$ cat config.mk
export PLATFORM = ihp-sg13g2
export DESIGN_NAME = column_frame_loader
export DESIGN_NICKNAME = d
export VERILOG_FILES = /design/src/rtl/column_cfg_pkg.sv /design/src/rtl/frame_strobe_decoder.sv /design/src/rtl/column_frame_loader.sv
export SDC_FILE = /design/constraint.sdc
export NUM_CORES = 1
export LEC_CHECK = 0
export BUFFER_PORTS_ARGS = -buffer_cell sg13g2_buf_2
export CAP_MARGIN = 20
export CORE_MARGIN = 25
export CORE_UTILIZATION = 57
export CTS_CLUSTER_SIZE = 8
export DETAILED_ROUTE_END_ITERATION = 7
export PLACE_DENSITY = 0.95
export SLEW_MARGIN = 10
export SYNTH_ARGS = -nofsm -noshare
export SYNTH_HDL_FRONTEND = slang
export SYNTH_SLANG_ARGS = --single-unit
$ cat constraint.sdc
create_clock -name UserCLK -period 1.86 [get_ports UserCLK]
set_input_delay 0.093 -clock UserCLK [delete_from_list [all_inputs] [get_ports UserCLK]]
set_output_delay 0.093 -clock UserCLK [all_outputs]
set_load 0.01 [all_outputs]
$ cat src/rtl/column_cfg_pkg.sv
// Shared definitions for the column configuration loader: FSM state
// encoding, the header sync byte, and a width helper.
package column_cfg_pkg;

    typedef enum logic [2:0] {
        ST_IDLE   = 3'd0,
        ST_LOAD   = 3'd1,
        ST_DRAIN  = 3'd2,
        ST_STROBE = 3'd3,
        ST_GAP    = 3'd4
    } state_t;

    localparam int         SYNC_W   = 8;
    localparam logic [7:0] CFG_SYNC = 8'hA5;

    // $clog2 that never returns zero, so 1-deep counters still get a bit
    function automatic int clog2_min1(input int n);
        return (n <= 2) ? 1 : $clog2(n);
    endfunction

endpackage

$ cat src/rtl/frame_strobe_decoder.sv
// Turns a frame index plus enable into a registered one-hot FrameStrobe.
// Out-of-range indices decode to all-zero, so the column never sees a
// strobe on a line that does not exist.
module frame_strobe_decoder
    import column_cfg_pkg::*;
#(
    parameter int MaxFramesPerCol = 20,
    parameter int IW              = clog2_min1(MaxFramesPerCol)
) (
    input  logic                       UserCLK,
    input  logic                       resetn,
    input  logic [IW-1:0]              idx,
    input  logic                       en,
    output logic [MaxFramesPerCol-1:0] strobe
);

    logic [MaxFramesPerCol-1:0] strobe_d;

    // Decode: at most one line matches, none when idx is out of range
    always_comb begin
        strobe_d = '0;
        for (int i = 0; i < MaxFramesPerCol; i++) begin
            if (en && (idx == IW'(i)))
                strobe_d[i] = 1'b1;
        end
    end

    // Register the strobe; reset drops it immediately
    always_ff @(posedge UserCLK or negedge resetn) begin
        if (!resetn)
            strobe <= '0;
        else
            strobe <= strobe_d;
    end

endmodule

$ cat src/rtl/column_frame_loader.sv
// Configuration sequencer for one fabric column. Collects a header plus
// NumRows data words over valid/ready, then holds FrameData steady while a
// single FrameStrobe line pulses for StrobeCycles cycles, followed by a
// one-cycle quiet gap before the next header is accepted.
module column_frame_loader
    import column_cfg_pkg::*;
#(
    parameter int MaxFramesPerCol = 20,
    parameter int FrameBitsPerRow = 32,
    parameter int NumRows         = 4,
    parameter int StrobeCycles    = 2
) (
    input  logic                               UserCLK,
    input  logic                               resetn,
    input  logic                               s_valid,
    output logic                               s_ready,
    input  logic [FrameBitsPerRow-1:0]         s_data,
    input  logic                               err_clr,
    output logic [FrameBitsPerRow*NumRows-1:0] FrameData,
    output logic [MaxFramesPerCol-1:0]         FrameStrobe,
    output logic                               busy,
    output logic [15:0]                        frames_done,
    output logic                               err_addr,
    output logic                               err_sync
);

    localparam int FBR = FrameBitsPerRow;
    localparam int IW  = clog2_min1(MaxFramesPerCol);
    localparam int RW  = clog2_min1(NumRows);
    localparam int CW  = clog2_min1(StrobeCycles + 1);

    localparam logic [IW:0]   MAX_IDX  = (IW+1)'(MaxFramesPerCol);
    localparam logic [RW-1:0] LAST_ROW = RW'(NumRows - 1);
    localparam logic [CW-1:0] SC_END   = CW'(StrobeCycles);

    state_t                     state;
    logic [RW-1:0]              row;
    logic [CW-1:0]              scnt;
    logic [IW-1:0]              idx_q;
    logic [NumRows-1:0][FBR-1:0] data_q;
    logic [15:0]                frames_q;
    logic                       err_addr_q;
    logic                       err_sync_q;

    logic          xfer;
    logic          is_sync;
    logic [IW-1:0] hdr_idx;
    logic          idx_ok;
    logic          last_row;
    logic          strobe_last;
    logic          strobe_en;

    assign s_ready     = (state == ST_IDLE) || (state == ST_LOAD) || (state == ST_DRAIN);
    assign busy        = (state != ST_IDLE);
    assign xfer        = s_valid & s_ready;
    assign is_sync     = (s_data[FBR-1 -: SYNC_W] == CFG_SYNC);
    assign hdr_idx     = s_data[IW-1:0];
    assign idx_ok      = ({1'b0, hdr_idx} < MAX_IDX);
    assign last_row    = (row == LAST_ROW);
    assign strobe_last = (scnt == SC_END);
    // The strobe register lags the state by one edge, so STROBE lasts one
    // extra cycle (scnt == StrobeCycles) in which the decoder is disabled.
    assign strobe_en   = (state == ST_STROBE) && (scnt < SC_END);

    // Sequencer: header decode, row counting, strobe timing
    always_ff @(posedge UserCLK or negedge resetn) begin
        if (!resetn) begin
            state <= ST_IDLE;
            row   <= '0;
            scnt  <= '0;
            idx_q <= '0;
        end else begin
            case (state)
                ST_IDLE: begin
                    if (xfer && is_sync) begin
                        row <= '0;
                        if (idx_ok) begin
                            idx_q <= hdr_idx;
                            state <= ST_LOAD;
                        end else begin
                            state <= ST_DRAIN;
                        end
                    end
                end
                ST_LOAD: begin
                    if (xfer) begin
                        if (last_row) begin
                            row   <= '0;
                            scnt  <= '0;
                            state <= ST_STROBE;
                        end else begin
                            row <= row + RW'(1);
                        end
                    end
                end
                ST_DRAIN: begin
                    if (xfer) begin
                        if (last_row) begin
                            row   <= '0;
                            state <= ST_IDLE;
                        end else begin
                            row <= row + RW'(1);
                        end
                    end
                end
                ST_STROBE: begin
                    scnt <= scnt + CW'(1);
                    if (strobe_last)
                        state <= ST_GAP;
                end
                ST_GAP: begin
                    state <= ST_IDLE;
                end
                default: begin
                    state <= ST_IDLE;
                end
            endcase
        end
    end

    // Row registers only change while loading, so they are stable in STROBE/GAP
    always_ff @(posedge UserCLK or negedge resetn) begin
        if (!resetn)
            data_q <= '0;
        else if ((state == ST_LOAD) && xfer)
            data_q[row] <= s_data;
    end

    // Frame counter bumps on entry to GAP; wraps naturally at 16 bits
    always_ff @(posedge UserCLK or negedge resetn) begin
        if (!resetn)
            frames_q <= '0;
        else if ((state == ST_STROBE) && strobe_last)
            frames_q <= frames_q + 16'd1;
    end

    // Sticky error flags; a new error in the same cycle beats err_clr
    always_ff @(posedge UserCLK or negedge resetn) begin
        if (!resetn) begin
            err_addr_q <= 1'b0;
            err_sync_q <= 1'b0;
        end else begin
            if ((state == ST_IDLE) && xfer && is_sync && !idx_ok)
                err_addr_q <= 1'b1;
            else if (err_clr)
                err_addr_q <= 1'b0;

            if ((state == ST_IDLE) && xfer && !is_sync)
                err_sync_q <= 1'b1;
            else if (err_clr)
                err_sync_q <= 1'b0;
        end
    end

    frame_strobe_decoder #(
        .MaxFramesPerCol (MaxFramesPerCol),
        .IW              (IW)
    ) u_strobe (
        .UserCLK (UserCLK),
        .resetn  (resetn),
        .idx     (idx_q),
        .en      (strobe_en),
        .strobe  (FrameStrobe)
    );

    assign FrameData   = data_q;
    assign frames_done = frames_q;
    assign err_addr    = err_addr_q;
    assign err_sync    = err_sync_q;

endmodule

$ cat ihp-sg13g2_excerpts/config.mk
# From ihp-sg13g2/config.mk (excerpt)
# A value set with ?= is a default, which the design's own settings replace.
export DONT_USE_CELLS += \
sg13g2_lgcp_1 \
sg13g2_sighold \
sg13g2_slgcp_1 \
sg13g2_dfrbp_2
export MIN_ROUTING_LAYER    ?= Metal2
export MAX_ROUTING_LAYER    ?= Metal5
$ cat ihp-sg13g2_excerpts/tech.lef
# From ihp-sg13g2/lef/sg13g2_tech.lef (excerpt)
LAYER Metal1
  TYPE ROUTING ;
  DIRECTION HORIZONTAL ;
  PITCH 0.42 ;
  WIDTH 0.16 ;
END Metal1
LAYER Metal2
  TYPE ROUTING ;
  DIRECTION VERTICAL ;
  PITCH 0.48 ;
  WIDTH 0.20 ;
END Metal2
LAYER Metal3
  TYPE ROUTING ;
  DIRECTION HORIZONTAL ;
  PITCH 0.42 ;
  WIDTH 0.20 ;
END Metal3
LAYER Metal4
  TYPE ROUTING ;
  DIRECTION VERTICAL ;
  PITCH 0.48 ;
  WIDTH 0.20 ;
END Metal4
LAYER Metal5
  TYPE ROUTING ;
  DIRECTION HORIZONTAL ;
  PITCH 0.42 ;
  WIDTH 0.20 ;
END Metal5
# From ihp-sg13g2/lef/sg13g2_stdcell.lef (excerpt)
SITE CoreSite
  CLASS CORE ;
  SIZE 0.48 BY 3.78 ;
END CoreSite
$ cat ihp-sg13g2_excerpts/setRC.tcl
# From ihp-sg13g2/setRC.tcl (excerpt)
# kohm/um and pF/um, for estimates until the routed wires are extracted.
set_layer_rc -layer Metal2 -resistance 2.53519E-03 -capacitance 1.69121E-04
set_layer_rc -layer Metal3 -resistance 1.54329E-03 -capacitance 1.82832E-04
set_layer_rc -layer Metal4 -resistance 6.31424E-04 -capacitance 1.66454E-04
set_layer_rc -layer Metal5 -resistance 6.84051E-04 -capacitance 8.57431E-05
set_wire_rc -signal -resistance 2.07259E-03 -capacitance 1.73072E-04
set_wire_rc -clock -resistance 2.48603E-03 -capacitance 1.44812E-04
$ cat ihp-sg13g2_excerpts/cells.lib
/* An excerpt, not the whole library; the values are those that the flow read. It holds, for a
   selection of cell families, the type with the most instances after synthesis of run 1. Some cells
   of the worst setup path after synthesis of run 1 are included. Some of that path's arcs have
   their delay table, in full. Where several tables fit an arc's edges, the slowest sets its delay;
   tables that set no delay on this path are left out. Other cells, attributes and tables are
   omitted. */
/* ihp-sg13g2/lib/sg13g2_stdcell_typ_1p20V_25C.lib */
library (sg13g2_stdcell_typ_1p20V_25C) {
  delay_model : table_lookup;
  capacitive_load_unit (1,pf);
  leakage_power_unit : "1pW";
  time_unit : "1ns";
  voltage_unit : "1V";
  nom_temperature : 25;
  nom_voltage : 1.2;
  operating_conditions (sg13g2_stdcell_typ_1p20V_25C) {
    process : 1;
    temperature : 25;
    voltage : 1.2;
  }
  lu_table_template (TIMING_DELAY_7x7ds1) {
    variable_1 : input_net_transition;
    variable_2 : total_output_net_capacitance;
  }
  cell (sg13g2_buf_4) {
    area : 14.5152;
    pin (X) {
      direction : "output";
      function : "A";
      max_capacitance : 1.2;
      timing () {
        related_pin : "A";
        timing_sense : positive_unate;
        timing_type : combinational;
        cell_fall (TIMING_DELAY_7x7ds1) {
          index_1 ("0.0186, 0.0966, 0.174, 0.3294, 0.6408, 1.263, 2.5074");
          index_2 ("0.001, 0.0936, 0.156, 0.2592, 0.432, 0.72, 1.2");
          values ( \
            "0.0624446, 0.126646, 0.162059, 0.219971, 0.3164, 0.47678, 0.744084", \
            "0.0998451, 0.165055, 0.200625, 0.258456, 0.354944, 0.515315, 0.782426", \
            "0.124525, 0.191821, 0.227359, 0.285247, 0.381483, 0.541902, 0.809068", \
            "0.159644, 0.231784, 0.267445, 0.325087, 0.421314, 0.581694, 0.848629", \
            "0.206049, 0.287523, 0.324136, 0.381138, 0.476863, 0.636349, 0.903047", \
            "0.260422, 0.356317, 0.393672, 0.451581, 0.546171, 0.704788, 0.970741", \
            "0.316414, 0.433542, 0.476436, 0.536923, 0.632485, 0.792146, 1.05667" \
          );
        }
      }
    }
    pin (A) {
      direction : "input";
      capacitance : 0.00370215;
    }
  }
  cell (sg13g2_dfrbpq_1) {
    area : 48.9888;
    cell_leakage_power : 510.516;
    pin (Q) {
      direction : "output";
      function : "IQ";
      max_capacitance : 0.3;
    }
    pin (CLK) {
      direction : "input";
      capacitance : 0.00276968;
    }
    pin (D) {
      direction : "input";
      capacitance : 0.00141962;
    }
    pin (RESET_B) {
      direction : "input";
      capacitance : 0.00508666;
    }
    ff (IQ,IQN) {
      clear : "RESET_B'";
      clocked_on : "CLK";
      next_state : "D";
    }
  }
  cell (sg13g2_mux2_1) {
    area : 18.144;
    cell_leakage_power : 246.339;
    pin (X) {
      direction : "output";
      function : "(!S*A0)+(S*A1)";
      max_capacitance : 0.3;
      timing () {
        related_pin : "S";
        timing_sense : negative_unate;
        timing_type : combinational;
        when : "(A0 * !A1)";
        cell_fall (TIMING_DELAY_7x7ds1) {
          index_1 ("0.0186, 0.0966, 0.174, 0.3294, 0.6408, 1.263, 2.5074");
          index_2 ("0.001, 0.0234, 0.039, 0.0648, 0.108, 0.18, 0.3");
          values ( \
            "0.138607, 0.204684, 0.240811, 0.299048, 0.395457, 0.555442, 0.821987", \
            "0.171992, 0.237997, 0.274246, 0.332492, 0.428918, 0.58914, 0.855724", \
            "0.193266, 0.259153, 0.295551, 0.353757, 0.450214, 0.610351, 0.876965", \
            "0.223782, 0.289763, 0.326061, 0.384371, 0.480781, 0.640974, 0.90745", \
            "0.268417, 0.334422, 0.370815, 0.429111, 0.525507, 0.685743, 0.952196", \
            "0.330238, 0.396961, 0.433315, 0.491585, 0.588106, 0.748273, 1.01484", \
            "0.412935, 0.481315, 0.517845, 0.576458, 0.672935, 0.833431, 1.0999" \
          );
        }
      }
    }
    pin (A0) {
      direction : "input";
      capacitance : 0.00278055;
    }
    pin (A1) {
      direction : "input";
      capacitance : 0.00288461;
    }
    pin (S) {
      direction : "input";
      capacitance : 0.00505031;
    }
  }
  cell (sg13g2_nand3_1) {
    area : 9.072;
    cell_leakage_power : 87.1848;
    pin (Y) {
      direction : "output";
      function : "!(A*B*C)";
      max_capacitance : 0.3;
    }
    pin (A) {
      direction : "input";
      capacitance : 0.00287977;
    }
    pin (B) {
      direction : "input";
      capacitance : 0.00300949;
    }
    pin (C) {
      direction : "input";
      capacitance : 0.00297917;
    }
  }
  cell (sg13g2_nor2_1) {
    area : 7.2576;
    cell_leakage_power : 82.9235;
    pin (Y) {
      direction : "output";
      function : "!(A+B)";
      max_capacitance : 0.3;
    }
    pin (A) {
      direction : "input";
      capacitance : 0.00304068;
    }
    pin (B) {
      direction : "input";
      capacitance : 0.00291906;
    }
  }
  cell (sg13g2_xnor2_1) {
    area : 14.5152;
    cell_leakage_power : 194.767;
    pin (Y) {
      direction : "output";
      function : "!(A^B)";
      max_capacitance : 0.3;
    }
    pin (A) {
      direction : "input";
      capacitance : 0.00562179;
    }
    pin (B) {
      direction : "input";
      capacitance : 0.00508831;
    }
  }
}
Word-level counts from Yosys, hierarchy flattened

Cells that the tools add are included.

Flip-flop bits (word level): 178
Input port bits: 36
Logic and storage cells: 138

Reductions and logical operators: 45
Bitwise logic cells: 1
$add $sub $neg: 3
Equal/unequal tests: 32
Multiplexer cells: 41
Order comparisons: 4

Operators with widths:

| kind                                                             | number |
|---|---|
| 128-bit bitwise mux                                              | 1 |
| 32-bit demux with 2-bit select                                   | 1 |
| 5-bit by 4-bit == test with 1-bit output (second input constant) | 8 |
| 32-bit 2-to-1 mux                                                | 1 |
| 1-bit logical AND                                                | 29 |
| 1-bit 2-to-1 mux                                                 | 23 |
| 5-bit by 3-bit == test with 1-bit output (second input constant) | 4 |
| 5-bit == test (second input constant)                            | 4 |
| 3-bit 2-to-1 mux                                                 | 6 |
| 16-bit by 1-bit adder with 16-bit output (second input constant) | 1 |
| 2-bit 2-to-1 mux                                                 | 6 |
| 3-bit one-hot mux with 4 select lines                            | 1 |
| 5-bit by 2-bit == test with 1-bit output (second input constant) | 2 |
| 2-bit inequality test (second input constant)                    | 5 |
| 3-bit AND reduction                                              | 3 |
| 8-bit == test (second input constant)                            | 1 |
| 2-bit one-hot mux with 2 select lines                            | 2 |
| 2-bit nonzero test                                               | 4 |
| 3-bit by 2-bit == test with 1-bit output (second input constant) | 2 |
| 6-bit AND reduction                                              | 1 |
| 5-bit by 1-bit == test with 1-bit output (second input constant) | 1 |
| 5-bit logical NOT                                                | 1 |
| 5-bit < comparator (second input constant)                       | 1 |
| 2-bit by 1-bit adder with 2-bit output (second input constant)   | 2 |
| 12 further kinds                                                 | 16 |

Logic depth before layout (Yosys ltp)

Gate-level depths: netlist of run 1.

Word-level depth: 8
Gate-level depth with buffers: 8

By module

From an unflattened synthesis of run 1, not the netlist that was laid out.

Cells, all modules: 471
Area, all modules: 12,952.9 um^2

By module, submodules not included:

| module               | instances | cells an instance | area an instance (um^2) |
|---|---|---|---|
| column_frame_loader  | 1         | 420               | 11,662.9 |
| frame_strobe_decoder | 1         | 51                | 1,290.0 |

Worst setup path after synthesis of run 1

OpenSTA, ideal clock, no wires.

Kind: register -> register
From: register state[2]
To: register data_q, in the netlist FrameData[10]
Path buffers: 4
Cell stages (with the launch flop): 9
Clock period less this slack: 1.109 ns
Data arrival time: 0.987 ns
Slack: 0.751 ns
Cells stage by stage: dfrbpq_1 > buf_4 > nand2b_1 > buf_4 > nor3_2 > nor2b_1 > buf_8 > buf_16 > mux2_1

Longest elaborated chain between the ends: 5

Ends and longest elaborated chain:

| what                                                                                 | line                                                  | RTL |
|---|---|---|
| start, declared                                                                      | column_frame_loader.sv:36                             | `state_t state;` |
| start signal, assigned                                                               | column_frame_loader.sv:68                             | `state <= ST_IDLE;` |
| start signal, assigned                                                               | column_frame_loader.sv:79                             | `state <= ST_LOAD;` |
| start signal, assigned                                                               | column_frame_loader.sv:81                             | `state <= ST_DRAIN;` |
| 3-bit by 1-bit == test with 1-bit output / 3-bit logical NOT (equally long branches) | column_frame_loader.sv:53, column_frame_loader.sv:125 |  |
| 1-bit logical OR (2 in a row)                                                        | column_frame_loader.sv:53                             | `assign s_ready = (state == ST_IDLE) \|\| (state == ST_LOAD) \|\| (state == ST_DRAIN);` |
| 1-bit bitwise AND                                                                    | column_frame_loader.sv:55                             | `assign xfer = s_valid & s_ready;` |
| 1-bit logical AND *                                                                  | column_frame_loader.sv:125                            | `else if ((state == ST_LOAD) && xfer)` |
| end signal, assigned by index                                                        | column_frame_loader.sv:126                            | `data_q[row] <= s_data;` |
| end, declared                                                                        | column_frame_loader.sv:40                             | `logic [NumRows-1:0][FBR-1:0] data_q;` |

Every way passes the cells marked *; elsewhere a longest branch is shown, timed or not.
A chain may end at the register's enable or synchronous reset.

Worst setup path in the final report of run 1

From: register state[2]
To: register data_q, in the netlist FrameData[13]

Same word-level chain as after synthesis.

Use of the excerpt's cells after synthesis of run 1

Cells by type:

| library cell                  | number | area (um^2) |
|---|---|---|
| dfrbpq_1                      | 178    | 8,720.0 |
| mux2_1                        | 135    | 2,449.4 |
| nor2_1                        | 22     | 159.7 |
| xnor2_1                       | 13     | 188.7 |
| nand3_1                       | 12     | 108.9 |
| buf_4                         | 10     | 145.2 |
| types not in the excerpt (24) | 102    | 1,148.4 |
| total                         | 472    | 12,920.3 |

Slew, load and delay along the worst setup path after synthesis of run 1

OpenSTA, ideal clock, no wires.

Kind: register -> register
Clock arrival at the launching flip-flop: 0.0000 ns

Arcs:

| library cell | timing arc | transitions | input transition (ns) | fanout | output load (pF) | arc delay (ns) | output arrival (ns) |
|---|---|---|---|---|---|---|---|
| dfrbpq_1     | CLK->Q     | rise->fall  | 0.0000                | 1      | 0.0036           | 0.1515         | 0.1515 |
| buf_4        | A->X       | fall->fall  | 0.0218                | 7      | 0.0179           | 0.0757         | 0.2273 |
| nand2b_1     | A_N->Y     | fall->fall  | 0.0288                | 1      | 0.0036           | 0.0778         | 0.3051 |
| buf_4        | A->X       | fall->fall  | 0.0366                | 7      | 0.0237           | 0.0868         | 0.3919 |
| nor3_2       | B->Y       | fall->rise  | 0.0334                | 2      | 0.0082           | 0.1019         | 0.4938 |
| nor2b_1      | B_N->Y     | rise->rise  | 0.0957                | 1      | 0.0087           | 0.1503         | 0.6441 |
| buf_8        | A->X       | rise->rise  | 0.1018                | 5      | 0.0622           | 0.1197         | 0.7638 |
| buf_16       | A->X       | rise->rise  | 0.0470                | 10     | 0.0510           | 0.0796         | 0.8434 |
| mux2_1       | S->X       | rise->fall  | 0.0278                | 1      | 0.0014           | 0.1438         | 0.9872 |

Data arrival time: 0.9872 ns
Required time: 1.7382 ns
Slack: 0.7509 ns

==> metrics.md, run 1 <==
| Metric | Value |
|---|---|
| Netlist cell types | 30 |
| Synthesis-to-layout area growth | 30.8% |
| Site Rows | 39 |
| Startpoint types | register |
| Clock skew | 7.31 ps |
| Starting Density | 0.585 |
| Final WL | approximately 30 mm |
| Peak VDD IR | 10.6 mV |
| Sink Count | 178 |
| Final Instance Area | ~0.017 mm² |
| Via count | 5043 |
| Port bufs | 203 |
| Max Freq | 642 MHz |
| Area occupied by multi-input gates | 0.00371 mm² |
| Syn Nets | 508 |
| Crit Path Max Fanout | 8 |
| Drt via density | approximately 6.3 |
| Predominant post-synthesis flop cell | dfrbpq_1 |
| N_taps | 0 |
| Clock latency on the worst-skew pair | between 300 and 400 ps |
| Ys Warns | 1 |
| Max-Slew Margin vs Limit | 0.883 |
| Sequential element share of the synthesized area | 0.675 |
| Setup violations, final | 0 |
| Mapped Area | 0.0129 mm² |
| Initial antenna violation count | 0 |
| Placed Instance Area | about 0.015 mm² |
| CTS clk-pin slew, worst paths | around 30 ps |
| Largest net degree at the start of global routing | 17 |
| Sum Neg Setup Slack | 0 ps |
| Final Slew Violations | 0 |
| Number of fill cells | about 760 |
| First drt pass iteration count | 4 |
| Clock Tree Buf Depth | 3 |
| Pwr/cell area | 673 mW/mm² |
| Pins over their fanout limit | 1 |
| Sequential cell area | ~0.0087 mm² |
| Power Total | about 11000 µW |
| Tmin final | between 1500 and 2000 ps |
| Critical Path RT | about 2100 ps |
| DIE AREA | about 0.04 mm² |
| Final hold violations | 0 |
| Unrepaired setup endpoints after global routing | no |
| Hold Worst Slack | between 200 and 300 ps |
| Clock root buffer | buf_8 |
| Core area | roughly 0.022 mm² |
| Hold Path Class | in2reg |
| Diode count | 0 |
| Final #Nets | 828 |
| Congestion Overflow GR | 0 |
| Max Cap Viol | 0 |
| Cells after Synth | between 400 and 500 |
| Fin crit share | 0.838 |
| CTS Buf Count | 49 |
| DRC | 0 |
| Wire length per cell | roughly 37 µm |
| Commonest cells after routing, fill and taps aside | buf_2 (212), dfrbpq_1 (178), mux2_1 (135) |
| Die Span X | 201 µm |
| Detail Route Antenna Nets | 0 |
| Synth Register Bits | between 150 and 200 |
| Mean Syn Cell Area | 27.4 µm² |
| Status | finished with violations |
| Post-CTS Hold Buffers | 35 |
| HPWL after DPL | roughly 22 mm |
| Gp weighted congestion | around 0.60 |
| First-pass GRT wire length | approximately 43 mm |
| Vias in the first global route | around 5300 |
| Worst path arrival time | between 1500 and 2000 ps |
| All-Layer GR Usage | 0.0983 |
| Die height | approximately 200 µm |
| DRT iter0 DRCs | between 300 and 400 |
| Num ports | approximately 200 |
| H-tree depth | 5 |
| Worst Tran Pin Value | about 300 ps |
| Worst Path Class, Setup | reg2reg |
| LEAKAGE | 0.492 µW |
| Layout cell share with drive strength beyond 1 | 0.332 |
| Leading cell type in the layout, fill and taps excluded | buf_2 |
| PostCTS Resize Cnt | 0 |
| Critical path endpoint category | register |
| CTS tree | built |
| Post-CTS setup buffer count | 0 |
| Failing checks | fanout limit |
| DP Cell Count | ~710 |
| Final std cells w/o fill | roughly 800 |
-- critical path: stages (launching register included) --
cell and delay, ps:
dfrbpq_1 220, nand2b_1 240, nor3_2 160, nor2b_1 160, buf_2 170, buf_1 260
mux2_1 230
-- layer usage --
metal / share of wire / track usage / wire, µm
Metal2: 0.56 / 0.261 / 16700
Metal3: 0.41 / 0.143 / 12300
Metal4: 0.024 / 0.00268 / 720
Metal5: 0 / 0 / 0
-- cell families (layout without fill, tap and decap cells) --
| logic type | count (synthesis) | count (layout) | share of synthesized area |
|---|---|---|---|
| flip-flops | 178 | 178 | 0.675 |
| AND/OR/NAND/NOR | 94 | 94 | 0.0684 |
| XOR/XNOR | 16 | 16 | 0.0180 |
| AO/OA/AOI/OAI | 16 | 16 | 0.0115 |
| buffers and inverters | 33 | 365 | 0.0376 |
| multiplexers | 135 | 135 | 0.190 |
-- registers in the layout, summed over array words and instances, names as in the netlist --
register / cells
scnt: 2
err_sync: 1
state: 3
FrameData: 128
row: 2
err_addr: 1
frames_done: 16
idx_q: 5
u_strobe.strobe: 20
-- per-stage QoR --
stage          utilization  setup slack, ps
2_1_floorplan            -              751
3_3_place_gp         0.668              453
3_5_place_dp         0.668              320
4_1_cts              0.766              312
5_1_grt              0.766              199
6_report             0.766              301
-- synthesized netlist by cell type, types with 3 or more instances --
cell type / number / area share
xor2_1: 3 / 0.0034
buf_4: 10 / 0.011
nand3_1: 12 / 0.0084
nor2b_1: 7 / 0.0049
a21oi_1: 6 / 0.0042
nor3_2: 3 / 0.0038
inv_1: 7 / 0.0029
xnor2_1: 13 / 0.015
buf_2: 4 / 0.0028
o21ai_1: 8 / 0.0056
buf_8: 4 / 0.0073
mux2_1: 135 / 0.19
nand2b_1: 7 / 0.0049
nand2_1: 12 / 0.0067
nor2_1: 22 / 0.012
nand4_1: 6 / 0.0051
nand3b_1: 5 / 0.0049
buf_16: 3 / 0.011
nor3_1: 8 / 0.0056
and2_1: 3 / 0.0021
buf_1: 5 / 0.0028
dfrbpq_1: 178 / 0.67
-- report_power, final --
| group | switching, µW | internal [µW] |
|---|---|---|
| clock | 1230 | 2570 |
| combinational | 618 | 686 |
| sequential | 261 | 6000 |
| total | 2110 | 9260 |
-- path summary, 6_finish.rpt --
kind,startpoint,cells after the start,slack [ps],end
min reg2reg,frames_done[15],1,290,frames_done[15]
max in group asynchronous,resetn,5,810,FrameData[114]
max reg2reg,state[2],6,300,FrameData[13]
max,state[2],6,300,FrameData[13]
min,err_clr,3,260,err_addr
min in group asynchronous,resetn,2,330,frames_done[9]
-- final cells by class --
type	instances	share of cell area
clock buffers	49	0.0890
clock inverters	14	0.00451
inverters	7	0.00225
multi-input cells	261	0.220
flip-flops and latches	178	0.516
repair buffers	295	0.169
Note: power is estimated with default switching activity, not from simulation.
==> run 2: changes to the inputs <==
--- a/config.mk
+++ b/config.mk
@@ -8,10 +8,10 @@
 export BUFFER_PORTS_ARGS = -buffer_cell sg13g2_buf_2
 export CAP_MARGIN = 20
 export CORE_MARGIN = 25
-export CORE_UTILIZATION = 57
+export CORE_UTILIZATION = 47
 export CTS_CLUSTER_SIZE = 8
 export DETAILED_ROUTE_END_ITERATION = 7
-export PLACE_DENSITY = 0.95
+export PLACE_DENSITY = 0.88
 export SLEW_MARGIN = 10
 export SYNTH_ARGS = -nofsm -noshare
 export SYNTH_HDL_FRONTEND = slang
==> constraint.sdc (replaced) <==
create_clock -name UserCLK -period 1.26 [get_ports UserCLK]
set_input_delay 0.063 -clock UserCLK [delete_from_list [all_inputs] [get_ports UserCLK]]
set_output_delay 0.063 -clock UserCLK [all_outputs]
set_load 0.01 [all_outputs]
==> run 2 against run 1 <==
- the flow still finishes with violations (fanout limit)
- non-clock buffer count grew 18
- count of clock-buffer cells in the layout unchanged
- fmax increased by 31%
- highest routed layer unchanged
- sequential power grew 47%
- global-route usage down 1.7 points
- via count shrank 2.0%
- largest power group unchanged
- wire length shrank 2.6%
- sequential share of layout area down 1.2 points
==> metrics.md, run 2 (synthesized netlist as in run 1, its figures left out) <==
| Metric | Value |
|---|---|
| Die height | 216 µm (+7.6%) |
| Layout cell share with drive strength beyond 1 | 0.356 (+0.0244) |
| Failing checks | fanout limit |
| Cell mode on critical path | buf_4 |
| Initial antenna violation count | 0 (unchanged) |
| Max Freq | 842 MHz (+31%) |
| H-tree depth | 5 (unchanged) |
| Largest net degree at the start of global routing | 17 (unchanged) |
| Gp weighted congestion | 0.570 (-5.8%) |
| Final #Nets | 846 (+2.2%) |
| Max Cap Viol | 0 (unchanged) |
| Final hold violations | 0 (unchanged) |
| Clock root buffer | buf_8 |
| Congestion Overflow GR | 0 (unchanged) |
| Site Rows | 43 (+10%) |
| CTS Buf Count | 49 (unchanged) |
| CP max-delay cell | or4_1 |
| Commonest cells after routing, fill and taps aside | buf_2 (212), dfrbpq_1 (178), mux2_1 (135) |
| LEAKAGE | 0.763 µW (+55%) |
| Die Span X | 216 µm (+7.6%) |
| Crit Path Max Fanout | 8 (unchanged) |
| Drt via density | 6.01 (-4.1%) |
| CTS clk-pin slew, worst paths | 30 ps (about the same) |
| Setup violations, final | 0 (unchanged) |
| DRT iter0 DRCs | 271 (-18%) |
| Core area | 0.0268 mm² (+22%) |
| Clock latency on the worst-skew pair | 370 ps (about the same) |
| Worst Path Class, Setup | reg2reg |
| Pins over their fanout limit | 1 (unchanged) |
| Leading cell type in the layout, fill and taps excluded | buf_2 |
| Vias in the first global route | 5252 (-1.0%) |
| Detail Route Antenna Nets | 0 (unchanged) |
| Wire length per cell | 35.2 µm (-4.7%) |
| First drt pass iteration count | 4 (unchanged) |
| Fin crit share | 0.942 (+0.104) |
| Crit path setup slack, layout | 72.9 ps (-228 ps) |
| Hold Path Class | in2reg |
| Via count | 4944 (-2.0%) |
| Synthesis-to-layout area growth | 33.8% |
| N_taps | 0 (unchanged) |
| Peak VDD IR | 8.88 mV (-16%) |
| Power Total | 16800 µW (+47%) |
| Worst Tran Pin Value | 242 ps (-50.9 ps) |
| CP bufs+invs | 3 (+1) |
| Critical Path RT | 1500 ps (-610 ps) |
| Max reg flops | 128 (unchanged) |
| DRC | 0 (unchanged) |
| CTS tree | built |
| Sequential cell area | 0.00872 mm² (unchanged) |
| Status | finished with violations |
| Pwr/cell area | 970 mW/mm² (+44%) |
| DP Worst Slack | 32.6 ps (-287 ps) |
| Sink Count | 178 (unchanged) |
| All-Layer GR Usage | 0.0813 (-0.0170) |
| Core Util, Final | 0.644 (-0.121) |
| Top cell family by delay on the critical path | buffers and inverters |
| Startpoint types | register |
| Port bufs | 203 (unchanged) |
| Diode count | 0 (unchanged) |
| Tmin final | 1190 ps (-372 ps) |
| Max-Slew Margin vs Limit | 0.903 (+0.0203) |
| Number of fill cells | 1163 (+53%) |
| Final Slew Violations | 0 (unchanged) |
| Worst path arrival time | 1430 ps (-370 ps) |
| HPWL after DPL | 22.0 mm (about the same) |
| DIE AREA | 0.0466 mm² (+16%) |
| Area occupied by multi-input gates | 0.00375 mm² (+1.0%) |
| Clock Tree Buf Depth | 3 (unchanged) |
| Starting Density | 0.481 (-0.104) |
| Clock skew | 5.97 ps (-1.34 ps) |
| Critical path endpoint category | register |
| Final WL | 29.0 mm (-2.6%) |
| Num ports | 204 (unchanged) |
| First-pass GRT wire length | 41.5 mm (-4.0%) |
| Critical-path cell list | nand2b_1, buf_1, or4_1, buf_4, buf_4, mux2_1 |
| Crit path largest cell delay | 250 ps (about the same) |
-- run 2: path summary, 6_finish.rpt --
path	to	cells after the start	from	slack, ps
max	FrameData[83]	6	state[2]	70
min	err_addr	3	err_clr	230
max reg2reg	FrameData[83]	6	state[2]	70
min reg2reg	frames_done[15]	1	frames_done[15]	280
max in group asynchronous	FrameData[119]	4	resetn	380
min in group asynchronous	FrameData[26]	2	resetn	330
-- run 2: routing by layer --
layer | wire, µm | vias up | global-route usage
Metal5 | 0 | - | 0
Metal4 | 579 | 0 | 0.000192
Metal3 | 11900 | 102 | 0.120
Metal2 | 16400 | 2372 | 0.216
Metal1 | - | 2470 | -
-- run 2: power breakdown --
group          internal [µW]  switching, µW  total (µW)
registers               8860            365        9220
clock network           3800           1800        5600
logic                   1040            907        1940
total                  13700           3070       16800
-- run 2: metrics by stage --
step           hold WS, ps  instances  TNS [ps]  cell area [µm²]
2_1_floorplan          144        472         0            12900
3_3_place_gp           216        717         0            15000
3_5_place_dp           215        717         0            15000
4_1_cts                198        815         0            17200
5_1_grt                215        822     -11.2            17300
6_report               232        822         0            17300
-- run 2: worst register-to-register path, delay by kind of cell, from the launching register on --
| kind | cells | stage delay (ps) |
|---|---|---|
| AND/OR/NAND/NOR | 2 | 350 |
| flip-flops | 1 | 170 |
| buffers and inverters | 3 | 380 |
| multiplexers | 1 | 150 |
-- run 2: timing repair --
action / CTS / global route
resized for setup: 0 / 8
endpoints found under the hold margin: 137 / 0
setup endpoints to repair: 0 / 52
hold buffers: 35 / 0
setup buffers: 0 / 7
-- run 2: cell type report --
cell class | instances | area share
flip-flops and latches | 178 | 0.504
multi-input cells | 261 | 0.217
repair buffers | 313 | 0.185
clock buffers | 49 | 0.0870
clock inverters | 14 | 0.00441
inverters | 7 | 0.00220
